## config.mk

```make
export PLATFORM = asap7
export DESIGN_NAME = fft_sched_flat
export DESIGN_NICKNAME = d
export VERILOG_FILES = /design/src/rtl/fft_pkg.sv /design/src/rtl/fft_sched_if.sv /design/src/rtl/fft_delay_line.sv /design/src/rtl/fft_sched.sv /design/src/flat_wrapper.sv
export SDC_FILE = /design/constraint.sdc
export NUM_CORES = 1
export LEC_CHECK = 0
export ABC_AREA = 1
export BUFFER_PORTS_ARGS = -buffer_cell BUFx2_ASAP7_75t_R
export CAP_MARGIN = 15
export CORE_MARGIN = 1
export CORE_UTILIZATION = 62
export CORNER = WC
export DETAILED_ROUTE_END_ITERATION = 6
export MAX_ROUTING_LAYER = M5
export PLACE_DENSITY_LB_ADDON = 0.15
export SLEW_MARGIN = 30
export SYNTH_ARGS = -nofsm -noshare
export SYNTH_HDL_FRONTEND = slang
export SYNTH_HIERARCHICAL = 1
export SYNTH_MINIMUM_KEEP_SIZE = 0
export SYNTH_SLANG_ARGS = --single-unit
```

## constraint.sdc

```tcl
# times in ps, capacitances in fF
create_clock -name clk -period 800 [get_ports clk]
set_input_delay 40 -clock clk [delete_from_list [all_inputs] [get_ports clk]]
set_output_delay 40 -clock clk [all_outputs]
set_load 2 [all_outputs]
```

## src/rtl/fft_pkg.sv

```systemverilog
// fft_pkg -- shared definitions for the FFT address scheduler.
//   WORD_SZ/WORD_MID/FRAC_BITS : sample word layout {real[31:16], imag[15:0]},
//                                signed 16-bit, 6 fractional bits.
//   fft_state_t                : scheduler FSM states.
//   bfly_addr()                : radix-2 DIT butterfly operand/twiddle addresses.
package fft_pkg;

    localparam int WORD_SZ   = 32;
    localparam int WORD_MID  = 16;
    localparam int FRAC_BITS = 6;

    typedef enum logic [1:0] {
        IDLE,
        ISSUE,
        DRAIN,
        DONE
    } fft_state_t;

    // Fields are wide enough for any practical LOG2N; callers truncate.
    typedef struct packed {
        logic [15:0] a;
        logic [15:0] b;
        logic [15:0] tw;
    } bfly_addr_t;

    // Butterfly j of stage s: pairs sit 2^s apart inside blocks of 2^(s+1)
    // points; the twiddle index steps by N/2^(s+1).
    function automatic bfly_addr_t bfly_addr(input int unsigned log2n,
                                             input int unsigned s,
                                             input int unsigned j);
        int unsigned half;
        int unsigned k;
        int unsigned a;
        int unsigned mask;
        bfly_addr_t  r;
        half = 32'd1 << s;
        k    = j & (half - 32'd1);
        a    = ((j >> s) << (s + 32'd1)) | k;
        mask = (32'd1 << log2n) - 32'd1;
        r.a  = 16'(a & mask);
        r.b  = 16'((a + half) & mask);
        r.tw = 16'(k << (log2n - 32'd1 - s));
        return r;
    endfunction

endpackage

```

## src/rtl/fft_sched_if.sv

```systemverilog
// fft_sched_if -- control/address bundle between the FFT scheduler and the
// sample memory / butterfly datapath.
//   master (scheduler): in  start, stall
//                       out busy, done, rd_en, rd_addr_a/b, tw_addr,
//                           wr_en, wr_addr_a/b, stage
//   slave  (datapath) : mirror image of master.
interface fft_sched_if #(
    parameter int LOG2N = 4
);
    localparam int STG_W = (LOG2N > 1) ? $clog2(LOG2N) : 1;

    logic             start;
    logic             stall;
    logic             busy;
    logic             done;
    logic             rd_en;
    logic [LOG2N-1:0] rd_addr_a;
    logic [LOG2N-1:0] rd_addr_b;
    logic [LOG2N-2:0] tw_addr;
    logic             wr_en;
    logic [LOG2N-1:0] wr_addr_a;
    logic [LOG2N-1:0] wr_addr_b;
    logic [STG_W-1:0] stage;

    modport master (
        input  start, stall,
        output busy, done, rd_en, rd_addr_a, rd_addr_b, tw_addr,
               wr_en, wr_addr_a, wr_addr_b, stage
    );

    modport slave (
        output start, stall,
        input  busy, done, rd_en, rd_addr_a, rd_addr_b, tw_addr,
               wr_en, wr_addr_a, wr_addr_b, stage
    );

endinterface

```

## src/rtl/fft_delay_line.sv

```systemverilog
// fft_delay_line -- valid-tagged shift register, DEPTH stages deep, advancing
// only while en is high.
//   clk, rst_n          : clock, async active-low reset (clears valids and data)
//   en                  : shift enable (low freezes every stage)
//   in_valid, in_data   : entry captured on an enabled edge
//   out_valid, out_data : entry captured DEPTH enabled edges earlier
module fft_delay_line #(
    parameter int WIDTH = 8,
    parameter int DEPTH = 2
) (
    input  logic             clk,
    input  logic             rst_n,
    input  logic             en,
    input  logic             in_valid,
    input  logic [WIDTH-1:0] in_data,
    output logic             out_valid,
    output logic [WIDTH-1:0] out_data
);

    logic [DEPTH-1:0] vld_q;
    logic [WIDTH-1:0] dat_q [DEPTH];

    always_ff @(posedge clk or negedge rst_n) begin
        if (!rst_n) begin
            vld_q <= '0;
            for (int unsigned i = 0; i < DEPTH; i++) begin
                dat_q[i] <= '0;
            end
        end else if (en) begin
            vld_q[0] <= in_valid;
            dat_q[0] <= in_data;
            for (int unsigned i = 1; i < DEPTH; i++) begin
                vld_q[i] <= vld_q[i-1];
                dat_q[i] <= dat_q[i-1];
            end
        end
    end

    assign out_valid = vld_q[DEPTH-1];
    assign out_data  = dat_q[DEPTH-1];

endmodule

```

## src/rtl/fft_sched.sv

```systemverilog
// fft_sched -- address scheduler for an in-place radix-2 DIT FFT over N=2^LOG2N
// points (bit-reversed input order in memory). Issues one butterfly read per
// unstalled cycle, replays each read as a write BFLY_LAT unstalled cycles
// later, and drains between stages so no stage reads data still in flight.
//   clk, rst_n : clock, async active-low reset
//   bus        : fft_sched_if.master (start/stall in; busy, done, read/write
//                strobes and addresses, twiddle index, stage out)
module fft_sched
    import fft_pkg::*;
#(
    parameter int LOG2N    = 4,
    parameter int BFLY_LAT = 2
) (
    input  logic        clk,
    input  logic        rst_n,
    fft_sched_if.master bus
);

    localparam int AW    = LOG2N;
    localparam int TW_W  = LOG2N - 1;
    localparam int JW    = LOG2N - 1;
    localparam int STG_W = (LOG2N > 1) ? $clog2(LOG2N) : 1;

    fft_state_t       state_q;
    logic [JW-1:0]    j_q;
    logic [STG_W-1:0] stage_q;
    logic [3:0]       drain_q;
    logic             rd_q;
    logic             busy_q;
    logic             done_q;
    logic [AW-1:0]    ra_q;
    logic [AW-1:0]    rb_q;
    logic [TW_W-1:0]  tw_q;

    bfly_addr_t       ad_first;
    bfly_addr_t       ad_next_j;
    bfly_addr_t       ad_next_stg;

    logic             rd_fire;
    logic             dl_valid;
    logic [2*AW-1:0]  dl_data;

    // Address registers hold the butterfly presented this cycle, so the
    // follow-on addresses are precomputed for each possible successor.
    always_comb begin
        ad_first    = bfly_addr(LOG2N, 0, 0);
        ad_next_j   = bfly_addr(LOG2N, 32'(stage_q), 32'(j_q) + 32'd1);
        ad_next_stg = bfly_addr(LOG2N, 32'(stage_q) + 32'd1, 0);
    end

    // stall freezes everything, including the IDLE start sample.
    always_ff @(posedge clk or negedge rst_n) begin
        if (!rst_n) begin
            state_q <= IDLE;
            j_q     <= '0;
            stage_q <= '0;
            drain_q <= '0;
            rd_q    <= 1'b0;
            busy_q  <= 1'b0;
            done_q  <= 1'b0;
            ra_q    <= '0;
            rb_q    <= '0;
            tw_q    <= '0;
        end else if (!bus.stall) begin
            case (state_q)
                IDLE: begin
                    if (bus.start) begin
                        state_q <= ISSUE;
                        busy_q  <= 1'b1;
                        rd_q    <= 1'b1;
                        j_q     <= '0;
                        stage_q <= '0;
                        ra_q    <= AW'(ad_first.a);
                        rb_q    <= AW'(ad_first.b);
                        tw_q    <= TW_W'(ad_first.tw);
                    end
                end
                ISSUE: begin
                    if (j_q == '1) begin
                        state_q <= DRAIN;
                        rd_q    <= 1'b0;
                        drain_q <= '0;
                    end else begin
                        j_q  <= j_q + 1'b1;
                        ra_q <= AW'(ad_next_j.a);
                        rb_q <= AW'(ad_next_j.b);
                        tw_q <= TW_W'(ad_next_j.tw);
                    end
                end
                DRAIN: begin
                    if (drain_q == 4'(BFLY_LAT - 1)) begin
                        j_q <= '0;
                        if (stage_q == STG_W'(LOG2N - 1)) begin
                            state_q <= DONE;
                            busy_q  <= 1'b0;
                            done_q  <= 1'b1;
                        end else begin
                            state_q <= ISSUE;
                            stage_q <= stage_q + 1'b1;
                            rd_q    <= 1'b1;
                            ra_q    <= AW'(ad_next_stg.a);
                            rb_q    <= AW'(ad_next_stg.b);
                            tw_q    <= TW_W'(ad_next_stg.tw);
                        end
                    end else begin
                        drain_q <= drain_q + 1'b1;
                    end
                end
                DONE: begin
                    state_q <= IDLE;
                    done_q  <= 1'b0;
                    stage_q <= '0;
                end
                default: state_q <= IDLE;
            endcase
        end
    end

    // A read presented during a stalled cycle is not consumed; it stays in
    // the registers and is re-presented once stall drops.
    assign rd_fire = rd_q & ~bus.stall;

    fft_delay_line #(
        .WIDTH(2 * AW),
        .DEPTH(BFLY_LAT)
    ) u_wr_dly (
        .clk      (clk),
        .rst_n    (rst_n),
        .en       (~bus.stall),
        .in_valid (rd_fire),
        .in_data  ({ra_q, rb_q}),
        .out_valid(dl_valid),
        .out_data (dl_data)
    );

    assign bus.busy      = busy_q;
    assign bus.done      = done_q;
    assign bus.rd_en     = rd_fire;
    assign bus.rd_addr_a = ra_q;
    assign bus.rd_addr_b = rb_q;
    assign bus.tw_addr   = tw_q;
    assign bus.stage     = stage_q;
    assign bus.wr_en     = dl_valid & ~bus.stall;
    assign bus.wr_addr_a = dl_data[2*AW-1:AW];
    assign bus.wr_addr_b = dl_data[AW-1:0];

endmodule

```

## src/flat_wrapper.sv

```systemverilog
// flat-port wrapper written by rule: the top's interface ports become plain ports
module fft_sched_flat import fft_pkg::*;
#(
    parameter int LOG2N    = 4,
    parameter int BFLY_LAT = 2
)
  (clk, rst_n, bus_start, bus_stall, bus_busy, bus_done, bus_rd_en, bus_rd_addr_a, bus_rd_addr_b, bus_tw_addr, bus_wr_en, bus_wr_addr_a, bus_wr_addr_b, bus_stage);
  fft_sched_if #(.LOG2N(LOG2N)) bus_i ();
  input  logic clk;
  input  logic rst_n;
  input wire logic [$bits(bus_i.start)-1:0] bus_start;
  input wire logic [$bits(bus_i.stall)-1:0] bus_stall;
  output wire logic [$bits(bus_i.busy)-1:0] bus_busy;
  output wire logic [$bits(bus_i.done)-1:0] bus_done;
  output wire logic [$bits(bus_i.rd_en)-1:0] bus_rd_en;
  output wire logic [$bits(bus_i.rd_addr_a)-1:0] bus_rd_addr_a;
  output wire logic [$bits(bus_i.rd_addr_b)-1:0] bus_rd_addr_b;
  output wire logic [$bits(bus_i.tw_addr)-1:0] bus_tw_addr;
  output wire logic [$bits(bus_i.wr_en)-1:0] bus_wr_en;
  output wire logic [$bits(bus_i.wr_addr_a)-1:0] bus_wr_addr_a;
  output wire logic [$bits(bus_i.wr_addr_b)-1:0] bus_wr_addr_b;
  output wire logic [$bits(bus_i.stage)-1:0] bus_stage;
  assign bus_i.start = bus_start;
  assign bus_i.stall = bus_stall;
  assign bus_busy = bus_i.busy;
  assign bus_done = bus_i.done;
  assign bus_rd_en = bus_i.rd_en;
  assign bus_rd_addr_a = bus_i.rd_addr_a;
  assign bus_rd_addr_b = bus_i.rd_addr_b;
  assign bus_tw_addr = bus_i.tw_addr;
  assign bus_wr_en = bus_i.wr_en;
  assign bus_wr_addr_a = bus_i.wr_addr_a;
  assign bus_wr_addr_b = bus_i.wr_addr_b;
  assign bus_stage = bus_i.stage;
  fft_sched #(.LOG2N(LOG2N), .BFLY_LAT(BFLY_LAT)) u_core (.clk(clk), .rst_n(rst_n), .bus(bus_i));
endmodule
```

# ---- Yosys cells after proc, flatten, opt, wreduce, memory -nomap -nowiden
# Index checks and enable logic that the tools add are counted.
dict set report classes {
  n_addsub 11
  n_eq_ne 13
  n_shift 8
  mux 41
  bitwise 5
  n_reduce_logical 14
}
# operator n
set ops {}
lappend ops {{$shl A32 B32 Y4} 2}
lappend ops {{$mux W4} 10}
lappend ops {{$add A32 B1 Y32 const B} 1}
lappend ops {{$and A4 B32 Y32} 1}
lappend ops {{$shl A1 B2 Y32 const A} 1}
lappend ops {{$shl A1 B32 Y3 const A} 1}
lappend ops {{$shl A1 B32 Y4 const A} 1}
lappend ops {{$shl A32 B32 Y3} 1}
lappend ops {{$shr A1 B32 Y32 const A} 1}
lappend ops {{$shr A32 B2 Y32} 1}
lappend ops {{$sub A2 B32 Y32 const A} 1}
lappend ops {{$sub A32 B1 Y32 const B} 1}
lappend ops {{$pmux W4 S3} 2}
lappend ops {{$mux W3} 6}
lappend ops {{$pmux W3 S3} 2}
lappend ops {{$reduce_and A5 Y1} 3}
lappend ops {{$mux W2} 7}
lappend ops {{$reduce_and A4 Y1} 3}
lappend ops {{$reduce_and A6 Y1} 2}
lappend ops {{$add A4 B4 Y4} 2}
lappend ops {{$mux W1} 8}
lappend ops {{$ne A2 B2 Y1 const B} 4}
lappend ops {{$pmux W2 S4} 1}
lappend ops {{$pmux W4 S2} 1}
lappend ops {{20 further kinds} 29}
dict set report word_totals {
  ff_bits 43
  input_bits 4
  output_inout_bits 25
  wordCells 105
}

# ---- Depth between registers and ports, before layout
# Gate-level depths: netlist of run 1.
dict set report logic_depth {
  word_depth 7
  mapped_depth 10
  ltp_nobuf 8
}

# ---- Cells and area by module
# The synthesis of run 1 kept the hierarchy.
# mod instances cells_each area_per_inst_um2 seq_area_each_um2
set by_module_without_submodules {}
lappend by_module_without_submodules {fft_sched 1 204 26.973 9.477}
lappend by_module_without_submodules {fft_delay_line 1 94 13.428 6.823}

# ---- Worst setup path after synthesis of run 1
# No wires, ideal clock.
dict set report synth_timing {
  path_type {reg2reg}
  startpoint {register u_core.drain_q[1]}
  endpoint {register u_core.ra_q[0], in the netlist u_core/bus.rd_addr_a[0]}
  setup_ps 36.9
  arrival_time_ps 347.6
  t_required_ps 763.1
  setup_slack_ps 415.6
  stages_incl_launch_ff 9
  n_path_buf 1
  synth_period_minus_slack_ps 384.4
  path_cell_list {DFFASRHQNx1 INVx1 NOR2x1 AOI21x1 NOR2x2 INVx3 BUFx6f OAI21x1 OAI21x1}
}
dict set report synth_via {
  elab_chain_len 3
}
# item line
set synth_rtl {}
lappend synth_rtl {{from (decl)} fft_sched.sv:27} ;# logic [3:0] drain_q;
lappend synth_rtl {{from (signal assigned)} fft_sched.sv:106} ;# drain_q <= drain_q + 1'b1;
lappend synth_rtl {{$eq A4 B1 Y1} fft_sched.sv:91} ;# if (drain_q == 4'(BFLY_LAT - 1)) begin
lappend synth_rtl {{$ne A2 B1 Y1 (no line)} n/a}
lappend synth_rtl {{$reduce_and A6 Y1 (no line)} n/a}
lappend synth_rtl {{to (signal assigned)} fft_sched.sv:73} ;# ra_q <= AW'(ad_first.a);
lappend synth_rtl {{to (signal assigned)} fft_sched.sv:85} ;# ra_q <= AW'(ad_next_j.a);
lappend synth_rtl {{to (signal assigned)} fft_sched.sv:101} ;# ra_q <= AW'(ad_next_stg.a);
lappend synth_rtl {{to (decl)} fft_sched.sv:31} ;# logic [AW-1:0] ra_q;
# Every way passes these cells.
# A chain may end at the register's enable or synchronous reset.

# ---- Final worst setup path of run 1
dict set report layout_timing {
  startpoint {register u_core.state_q[1]}
  endpoint {register u_core.rb_q[2], in the netlist u_core/bus.rd_addr_b[2]}
}
dict set report layout_via {
  elab_chain_len 3
  elab_cells_between_ends 10
  cone_classes {eq/ne: 6; mux: 1; reduce/logical: 3}
}
# item line
set layout_rtl {}
lappend layout_rtl {{from (decl)} fft_sched.sv:24} ;# fft_state_t state_q;
lappend layout_rtl {{from (signal assigned)} fft_sched.sv:54} ;# state_q <= IDLE;
lappend layout_rtl {{from (signal assigned)} fft_sched.sv:68} ;# state_q <= ISSUE;
lappend layout_rtl {{from (signal assigned)} fft_sched.sv:80} ;# state_q <= DRAIN;
lappend layout_rtl {{$eq A2 B2 Y1, or another cell as far along} fft_sched.sv:65} ;# case (state_q)
lappend layout_rtl {{$ne A2 B2 Y1 (no line), or another cell as far along} n/a}
lappend layout_rtl {{$reduce_and A6 Y1 (no line)} n/a}
lappend layout_rtl {{to (signal assigned)} fft_sched.sv:74} ;# rb_q <= AW'(ad_first.b);
lappend layout_rtl {{to (signal assigned)} fft_sched.sv:86} ;# rb_q <= AW'(ad_next_j.b);
lappend layout_rtl {{to (signal assigned)} fft_sched.sv:102} ;# rb_q <= AW'(ad_next_stg.b);
lappend layout_rtl {{to (decl)} fft_sched.sv:32} ;# logic [AW-1:0] rb_q;
# Several ways; a longest one is shown, not always the timed one.

==> flow_summary.json, run 1 <==
{
  "drtIter0Drc": 19,
  "hold_viol_final": 0,
  "grt_pass1_vias": 2303,
  "setup.worst_path.class": "reg2reg",
  "grt_usage": 0.0997,
  "ys_warn_count": 35,
  "cts_tree": "built",
  "pre_cts_slack_ps": 259,
  "slew_viol_final": 0,
  "gp_congestion": 0.531,
  "port_buffers": 28,
  "grt_pass1_wl_mm": 1.02,
  "dp.cells": 407,
  "crit_arrival_ps": 602,
  "initial_core_util": 0.641,
  "rsz0062_at_grt": "no",
  "fillCellCount": 352,
  "num-nets-final": 367,
  "cap_violations": 0,
  "die-area_um2": 101,
  "synthFlopType": "DFFASRHQNx1",
  "synth_area_per_cell_um2": 0.136,
  "dp_hpwl_um": 462,
  "fin_util": 0.713,
  "synth-seq-area-share": 0.403,
  "finalWorstSetupSlack_ps": 252,
  "wire_per_inst_um": 1.39,
  "synth_area_leaders": "DFFASRHQNx1, OAI21x1, NAND2x1",
  "core_um2": 63.0,
  "htreeDepth": 2,
  "synth_top_area_frac": 0.403,
  "yosysMostFrequentCell": "OAI21x1",
  "slew_headroom": 0.388,
  "ios": 29,
  "p_leak_nw": 426,
  "fin_cells": 422,
  "end_kind": "flop",
  "grt_overflow": 0,
  "syn_area_um2": 40.4,
  "crit_path_start_kind": "flop",
  "period_share": 0.685,
  "area_delta_synth_final_pct": 11.2,
  "placed_cell_area_um2": 43.5,
  "syn_inst": 298,
  "worstHoldPathType": "in2async",
  "root_buffer": "BUFx2",
  "synth-seq-cells": 43,
  "tns_ps": 0,
  "dieHeight_um": 10.1,
  "drive_gt1_frac": 0.201,
  "async_flop_share": 1.00,
  "fp-row-count": 29,
  "drc": 0,
  "numCtsBuffers": 5,
  "routed_wirelength_um": 586,
  "cellPowerDensity_mw_per_mm2": 5050,
  "detail_route.vias_per_cell": 5.91,
  "clkTransAtPathRegs_ps": 58,
  "cts_sinks": 43,
  "die_x_um": 10.1,
  "first_pass_iters": 4,
  "vias": 2492,
  "path_max_fanout": 12,
  "status": "finished, final reports clean",
  "min_period_ps": 548,
  "hold_buffers": 4,
  "vdd_ir_drop_max_mv": 1.47,
  "cts_resized": 0,
  "finalSetupViolCount": 0,
  "final_area_um2": 44.9,
  "synth_common_cells": "OAI21x1, INVx1, NAND2x1",
  "antenna_cells": 0,
  "worstPathRequired_ps": 854,
  "cts_setup_buffers": 0,
  "synth_top_area_cell": "DFFASRHQNx1",
  "ant_nets": 0,
  "fmaxAchievable_mhz": 1830,
  "worst_pin_slew_ps": 196,
  "power_mw": 0.227,
  "whs_ps": 15.4,
  "yosysUniqueCellTypes": 30,
  "grt_max_degree": 32,
  "skew_ps": 8.44,
  "clk_latency_ps": 81,
  "cts.path.max_buffers": 2
}
==> critical path, stage by stage, from the launching register on <==
cell         delay, ps
DFFASRHQNx1        169
INVx8               32
NOR2x2              59
INVx3               32
NOR2x2              25
NOR2x2              35
NAND2x1            103
INVx1               40
AOI21x1             21
==> sequential cells by signal, summed over array words and instances, names as in the netlist <==
register / flops
u_core/j_q: 3
u_core/bus.tw_addr: 3
u_core/u_wr_dly/out_data: 8
u_core/u_wr_dly/vld_q: 2
u_core/bus.done: 1
u_core/u_wr_dly/dat_q: 8
u_core/state_q: 2
u_core/rd_q: 1
u_core/bus.stage: 2
u_core/bus.rd_addr_a: 4
u_core/drain_q: 4
u_core/bus.rd_addr_b: 4
u_core/bus.busy: 1
==> cell type report <==
type,count,area (um2),share of cell area
Tap cell,58,1.69,0.0377
Sequential cell,43,16.3,0.363
Timing Repair Buffer,37,2.92,0.0649
Clock inverter,1,0.0875,0.00195
Multi-Input combinational cell,175,18.6,0.414
Inverter,58,2.78,0.0620
Clock buffer,7,0.642,0.0143
Tie cell,43,1.88,0.0419
==> cell families after synthesis <==
family	Yosys count	synth area share
and+or+nand+nor	94	0.233
AOI/OAI and AO/OA	79	0.220
buffers and inverters	78	0.134
DFF	43	0.403
xor gates and xnor gates	2	0.00794
other	2	0.00217
==> path summary, 6_finish.rpt <==
path	start	to	slack, ps	depth (start not counted)
max	u_core/state_q[1]$_DFFE_PN0P_	u_core/bus.rd_addr_b[2]$_DFFE_PN0P_	252	8
min	rst_n	u_core/bus.done$_DFFE_PN0P_	15	4
max reg2reg	u_core/state_q[1]$_DFFE_PN0P_	u_core/bus.rd_addr_b[2]$_DFFE_PN0P_	252	8
min reg2reg	u_core/u_wr_dly/dat_q[12]$_DFFE_PN0P_	u_core/u_wr_dly/dat_q[12]$_DFFE_PN0P_	80	1
max in group asynchronous	rst_n	u_core/u_wr_dly/out_data[1]$_DFFE_PN0P_	669	6
min in group clk	bus_stall	u_core/drain_q[2]$_DFFE_PN0P_	29	4
==> cells in the final DEF (no fill, tap or decap), types with 2 or more instances in the layout <==
master	n
OAI21x1	55
NAND3x1	5
AND3x1	2
BUFx2	40
INVx1	51
AOI21x1	9
INVx4	2
AO21x1	12
INVx2	3
TIEHIx1	43
DFFASRHQNx1	43
INVx3	2
XOR2x2	2
AND2x2	7
NAND2x1	51
BUFx10	2
NAND2x2	4
OR3x1	2
NOR2x2	6
NOR2x1	14
==> power breakdown <==
part | internal (mW) | total [mW] | switching [mW]
sequential | 0.0612 | 0.0778 | 0.0165
combinational | 0.0427 | 0.122 | 0.0794
clock | 0.0106 | 0.0267 | 0.0161
total | 0.115 | 0.227 | 0.112
==> routing by layer <==
metal | part of all wire | vias to the layer above | wire length (um) | global-route usage
M2 | 0.39 | 1382 | 226 | 0.165
M7 | 0 | - | 0 | -
M6 | 0 | 0 | 0 | -
M4 | 0.063 | 23 | 37 | 0.0199
M1 | - | 994 | - | -
M5 | 0.022 | 0 | 13 | 0.0199
M3 | 0.53 | 93 | 309 | 0.166
No activity file was read; power rests on OpenSTA's default activity.
==> run 2, diff against run 1 <==
--- a/config.mk
+++ b/config.mk
@@ -5,11 +5,11 @@
 export SDC_FILE = /design/constraint.sdc
 export NUM_CORES = 1
 export LEC_CHECK = 0
-export ABC_AREA = 1
+export ABC_AREA = 0
 export BUFFER_PORTS_ARGS = -buffer_cell BUFx2_ASAP7_75t_R
 export CAP_MARGIN = 15
 export CORE_MARGIN = 1
-export CORE_UTILIZATION = 62
+export CORE_UTILIZATION = 53
 export CORNER = WC
 export DETAILED_ROUTE_END_ITERATION = 6
 export MAX_ROUTING_LAYER = M5
==> constraint.sdc (replaced) <==
# times in ps, capacitances in fF
create_clock -name clk -period 461 [get_ports clk]
set_input_delay 23.05 -clock clk [delete_from_list [all_inputs] [get_ports clk]]
set_output_delay 23.05 -clock clk [all_outputs]
set_load 2 [all_outputs]
==> run 2 against run 1 <==
Against the previous run:
- non-clock buffer count up 11
- cell count down 10%
- critical path depth down 3
- combinational power up 78%
- sequential power up 90%
- final area down 11%
==> flow_summary.json, run 2 <==
{
  "fmaxAchievable_mhz": 2320,
  "drc": 0,
  "rsz0062_at_grt": "no",
  "worstPathRequired_ps": 515,
  "yosysMostFrequentCell": "DFFASRHQNx1",
  "ios": 29,
  "synth_top_area_frac": 0.468,
  "placed_cell_area_um2": 38.9,
  "initial_core_util": 0.552,
  "fp-row-count": 29,
  "clkTransAtPathRegs_ps": 63,
  "dieHeight_um": 10.1,
  "detail_route.vias_per_cell": 6.08,
  "syn_area_um2": 34.8,
  "cts_setup_buffers": 0,
  "skew_ps": 9.02,
  "mostFrequentLayoutCells": "BUFx2, DFFASRHQNx1, TIEHIx1",
  "p_leak_nw": 366,
  "seq_area_um2": 16.3,
  "worstReg2RegStart": "u_core/state_q[1]$_DFFE_PN0P_",
  "period_share": 0.935,
  "fin_util": 0.634,
  "fillCellCount": 341,
  "core_um2": 63.0,
  "setup.worst_path.class": "reg2reg",
  "crit_arrival_ps": 486,
  "status": "finished, final reports clean",
  "num-nets-final": 323,
  "antenna_cells": 0,
  "crit_path_start_kind": "flop",
  "vias": 2300,
  "synth_area_leaders": "DFFASRHQNx1, OA21x2, NAND2x1",
  "cts.path.max_buffers": 2,
  "worstHoldPathType": "in2async",
  "tns_ps": 0,
  "slew_headroom": 0.397,
  "synth-seq-area-share": 0.468,
  "ys_warn_count": 35,
  "synth_top_area_cell": "DFFASRHQNx1",
  "grt_pass1_wl_um": 969,
  "grt_max_degree": 30,
  "die-area_um2": 102,
  "grt_usage": 0.0951,
  "htreeDepth": 2,
  "numCtsBuffers": 5,
  "startpoint": "u_core/state_q[1]$_DFFE_PN0P_",
  "drtIter0Drc": 28,
  "cts_sinks": 43,
  "finalSetupViolCount": 0,
  "end_kind": "flop",
  "gp_congestion": 0.541,
  "cts_tree": "built",
  "hold_viol_final": 0,
  "synth-seq-cells": 43,
  "vdd_ir_drop_max_mv": 2.46,
  "slew_viol_final": 0,
  "grt_pass1_vias": 2162,
  "cellPowerDensity_mw_per_mm2": 10300,
  "first_pass_iters": 2,
  "dp_hpwl_um": 419,
  "min_period_ps": 431,
  "wire_per_inst_um": 1.51,
  "worst_pin_slew_ps": 193,
  "async_flop_share": 1.00,
  "power_mw": 0.412,
  "root_buffer": "BUFx2",
  "synthFlopType": "DFFASRHQNx1",
  "yosysUniqueCellTypes": 31,
  "clk_latency_ps": 82,
  "routed_wirelength_um": 569,
  "ant_nets": 0,
  "cap_violations": 0,
  "synth_common_cells": "DFFASRHQNx1, INVx1, OA21x2",
  "final_area_um2": 39.9,
  "syn_inst": 246,
  "grt_overflow": 0,
  "multi_input_area_um2": 14.2,
  "final_common_cell": "BUFx2",
  "port_buffers": 28,
  "die_x_um": 10.1,
  "area_delta_synth_final_pct": 14.7,
  "path_max_fanout": 12,
  "drive_gt1_frac": 0.325,
  "synth_area_per_cell_um2": 0.141
}
-- run 2: changes by cell type in the layout (fill, tap and decap cells not counted), sizes merged, moves of 7 or more --
cell	delta
AND3	+9
BUF	+11
INV	-22
NAND2	-37
NOR2	-8
OA21	+20
OAI21	-44
OR3	+7
-- run 2: cells by family after synthesis --
logic type	count (synthesis)	share of synthesized area
buffers and inverters	59	0.121
other	2	0.00251
flip-flops	43	0.468
AO/OA/AOI/OAI	67	0.207
AND/OR/NAND/NOR	73	0.191
XOR/XNOR	2	0.00922
-- run 2: final cells by class --
cell class              instances  share of cell area
clock inverters                 1             0.00219
tie cells                      43              0.0471
flip-flops and latches         43               0.408
inverters                      36              0.0405
repair buffers                 48              0.0880
clock buffers                   7              0.0161
well taps                      58              0.0424
multi-input cells             142               0.355
-- run 2: final timing paths --
kind | cells after the start | slack (ps) | end
min in group clk | 4 | 10 | u_core/u_wr_dly/vld_q[0]$_DFFE_PN0P_
worst min register to register | 1 | 81 | u_core/bus.rd_addr_a[2]$_DFFE_PN0P_
max in group asynchronous | 4 | 362 | u_core/bus.rd_addr_a[1]$_DFFE_PN0P_
worst max-delay path | 5 | 30 | u_core/bus.tw_addr[0]$_DFFE_PN0P_
worst max register to register | 5 | 30 | u_core/bus.tw_addr[0]$_DFFE_PN0P_
worst min-delay path | 4 | 6 | u_core/u_wr_dly/dat_q[9]$_DFFE_PN0P_
-- run 2: what timing repair did --
action / in CTS / in global routing
hold endpoints to repair: 31 / 0
resized for setup: 0 / 0
hold buffers: 4 / 0
setup endpoints to repair: 0 / 0
-- run 2: worst max-delay path, stage by stage, from the launching register on --
cell         delay [ps]
DFFASRHQNx1         106
BUFx2                57
OR3x1                56
AO21x2               61
NOR2x1               67
OA21x2               54
-- run 2: report_power, final --
group	total, mW	leakage (nW)	internal, mW	switching [mW]
clock	0.0461	11.3	0.0184	0.0277
sequential	0.148	101	0.127	0.0211
combinational	0.217	254	0.103	0.114
total	0.412	366	0.249	0.163
-- run 2: through the flow --
stage	setup WS, ps	hold slack (ps)	std cells
floorplan	44.0	-5.20	287
global placement	45.4	70.3	366
detailed placement	39.6	70.0	366
CTS	29.2	5.21	378
global route	10.4	4.94	378
finish	29.8	5.54	378
-- run 2: per-layer routing --
layer | track usage | routed length (um)
M2 | 0.169 | 232
M3 | 0.148 | 280
M4 | 0.0174 | 39
M5 | 0.0207 | 16
M6 | - | 0
M7 | - | 0
==> run 3, diff against run 2 <==
--- a/config.mk
+++ b/config.mk
@@ -8,8 +8,10 @@
 export ABC_AREA = 0
 export BUFFER_PORTS_ARGS = -buffer_cell BUFx2_ASAP7_75t_R
 export CAP_MARGIN = 15
+export CELL_PAD_IN_SITES_DETAIL_PLACEMENT = 1
+export CELL_PAD_IN_SITES_GLOBAL_PLACEMENT = 1
 export CORE_MARGIN = 1
-export CORE_UTILIZATION = 53
+export CORE_UTILIZATION = 43
 export CORNER = WC
 export DETAILED_ROUTE_END_ITERATION = 6
 export MAX_ROUTING_LAYER = M5
==> run 3 against run 2 <==
Against the previous run:
- final area rose by 0.66%
- first-iteration DRC count rose by 130%
- critical path depth rose by 1
- sequential share of layout area fell by 0.27 points
- worst hold slack improved by 4.6 ps
- clock skew rose by 0.34 ps
- die area rose by 18%
- largest cell class unchanged
- highest routed layer unchanged
==> flow_summary.json, run 3 (synthesized netlist as in run 2, its figures left out) <==
{
  "area_delta_synth_final_pct": 15.5,
  "cts_resized": 0,
  "routed_wirelength_um": 637,
  "root_buffer": "BUFx2",
  "die-area_um2": 121,
  "period_share": 0.948,
  "whs_path_depth": 4,
  "pre_cts_slack_ps": 33.9,
  "cellPowerDensity_mw_per_mm2": 10300,
  "reg2regPathDepth": 6,
  "rsz0062_at_grt": "no",
  "cap_violations": 0,
  "fmaxAchievable_mhz": 2290,
  "multi_input_area_um2": 14.2,
  "dp_hpwl_um": 469,
  "detail_route.vias_per_cell": 6.03,
  "p_leak_nw": 367,
  "dr_wl_m3_um": 332,
  "cts_tree": "built",
  "htreeDepth": 2,
  "ant_nets": 0,
  "die_x_um": 11.0,
  "fillCellCount": 577,
  "cp_num_buf_inv": 2,
  "first_pass_iters": 2,
  "port_buffers": 28,
  "crit_arrival_ps": 490,
  "dieHeight_um": 11.0,
  "grt_usage": 0.0862,
  "startpoint": "u_core/state_q[0]$_DFFE_PN0P_",
  "skew_ps": 9.37,
  "seq_area_um2": 16.3,
  "top_layer_used": "M5",
  "whs_ps": 10.1,
  "hold_viol_final": 0,
  "final_common_cell": "BUFx2",
  "worstPathRequired_ps": 514,
  "critPathSlowestCell": "DFFASRHQNx1",
  "numCtsBuffers": 5,
  "gp_congestion": 0.530,
  "finalSetupViolCount": 0,
  "fp-row-count": 33,
  "vias": 2328,
  "slew_headroom": 0.422,
  "fin_util": 0.503,
  "grt_pass1_wl_mm": 1.06,
  "grt_overflow": 0,
  "worstReg2RegStart": "u_core/state_q[0]$_DFFE_PN0P_",
  "path_delay_family": "simple AND/OR/NAND/NOR gates",
  "worstHoldPathType": "in2reg",
  "m2Wirelength_um": 260,
  "drtIter0Drc": 65,
  "finalWorstSetupSlack_ps": 24.1,
  "drive_gt1_frac": 0.325,
  "vdd_ir_drop_max_mv": 2.35,
  "num-nets-final": 323,
  "cpMostUsedCell": "BUFx2",
  "setup.worst_path.class": "reg2reg",
  "ios": 29,
  "dr_wl_m4_um": 26,
  "clkTransAtPathRegs_ps": 65,
  "mostFrequentLayoutCells": "BUFx2, DFFASRHQNx1, TIEHIx1",
  "slew_viol_final": 0,
  "core_um2": 79.9,
  "min_period_ps": 437,
  "path_max_fanout": 15,
  "min_from": "bus_stall",
  "hold_end": "u_core/u_wr_dly/vld_q[0]$_DFFE_PN0P_",
  "crit_path_cell_trace": "BUFx2, NAND2x1, OAI22x1, BUFx2, OR5x1, OAI21x1",
  "drc": 0,
  "end_kind": "flop",
  "cts_sinks": 43,
  "regToRegSetupSlack_ps": 24,
  "status": "finished, final reports clean",
  "antenna_cells": 0,
  "cp_slowest_stage_delay_ps": 107,
  "path_depth": 6,
  "grt_pass1_vias": 2242,
  "cts.path.max_buffers": 2,
  "crit_path_start_kind": "flop",
  "wire_per_inst_um": 1.65,
  "worst_pin_slew_ps": 185,
  "r2r_end": "u_core/bus.tw_addr[1]$_DFFE_PN0P_",
  "grt_max_degree": 40,
  "clk_latency_ps": 83,
  "initial_core_util": 0.436,
  "tns_ps": 0
}
-- run 3: cell count changes in the layout (fill, tap and decap cells not counted) --
cell,before,now
INVx3,0,1
INVx5,0,1
BUFx3,1,2
BUFx2,53,51
INVx4,1,0
-- run 3: worst reg2reg max path: cells and delay by family, from the launching register on --
family / cells / stage delay (ps)
flops: 1 / 107
simple gates: 2 / 134
compound gates: 2 / 49
buf+inv: 2 / 118
-- run 3: final cells by class --
cell class                      instances  area share
Sequential cell                        43       0.406
Multi-Input combinational cell        142       0.353
Timing Repair Buffer                   48      0.0878
Tap cell                               66      0.0479
Tie cell                               43      0.0468
Inverter                               36      0.0403
Clock buffer                            6      0.0142
Clock inverter                          2     0.00435
-- run 3: per-stage QoR --
step | cell area (um2) | std cells | power [mW]
floorplan | 36.6 | 287 | 0.337
finish | 40.2 | 386 | 0.415
detailed placement | 39.1 | 373 | 0.370
global placement | 39.1 | 373 | 0.368
CTS | 40.2 | 386 | 0.418
global route | 40.2 | 386 | 0.433
-- run 3: repair_timing --
action                                 in CTS  in global routing
hold buffers                                5                  0
setup buffers                               0                  0
endpoints found under the hold margin      28                  0
-- run 3: power by group --
part | switching (mW) | internal (mW)
Sequential | 0.0225 | 0.127
Clock | 0.0297 | 0.0179
Combinational | 0.115 | 0.103
-- run 3: worst max path at each step --
| stage | end |
|---|---|
| 6_report | u_core/bus.tw_addr[1]$_DFFE_PN0P_ |
| 5_1_grt | u_core/bus.tw_addr[1]$_DFFE_PN0P_ |
| 4_1_cts | u_core/bus.rd_addr_a[2]$_DFFE_PN0P_ |
| 3_5_place_dp | u_core/bus.rd_addr_b[2]$_DFFE_PN0P_ |
| 3_3_place_gp | u_core/bus.rd_addr_b[2]$_DFFE_PN0P_ |
| 2_1_floorplan | u_core/bus.rd_addr_a[0]$_DFFE_PN0P_ |
-- run 3: layer usage --
metal,up-vias,GRT usage
M1,910,-
M2,1324,0.147
M3,70,0.141
M4,24,0.0152
M5,0,0.0182
M6,0,-
M7,-,-
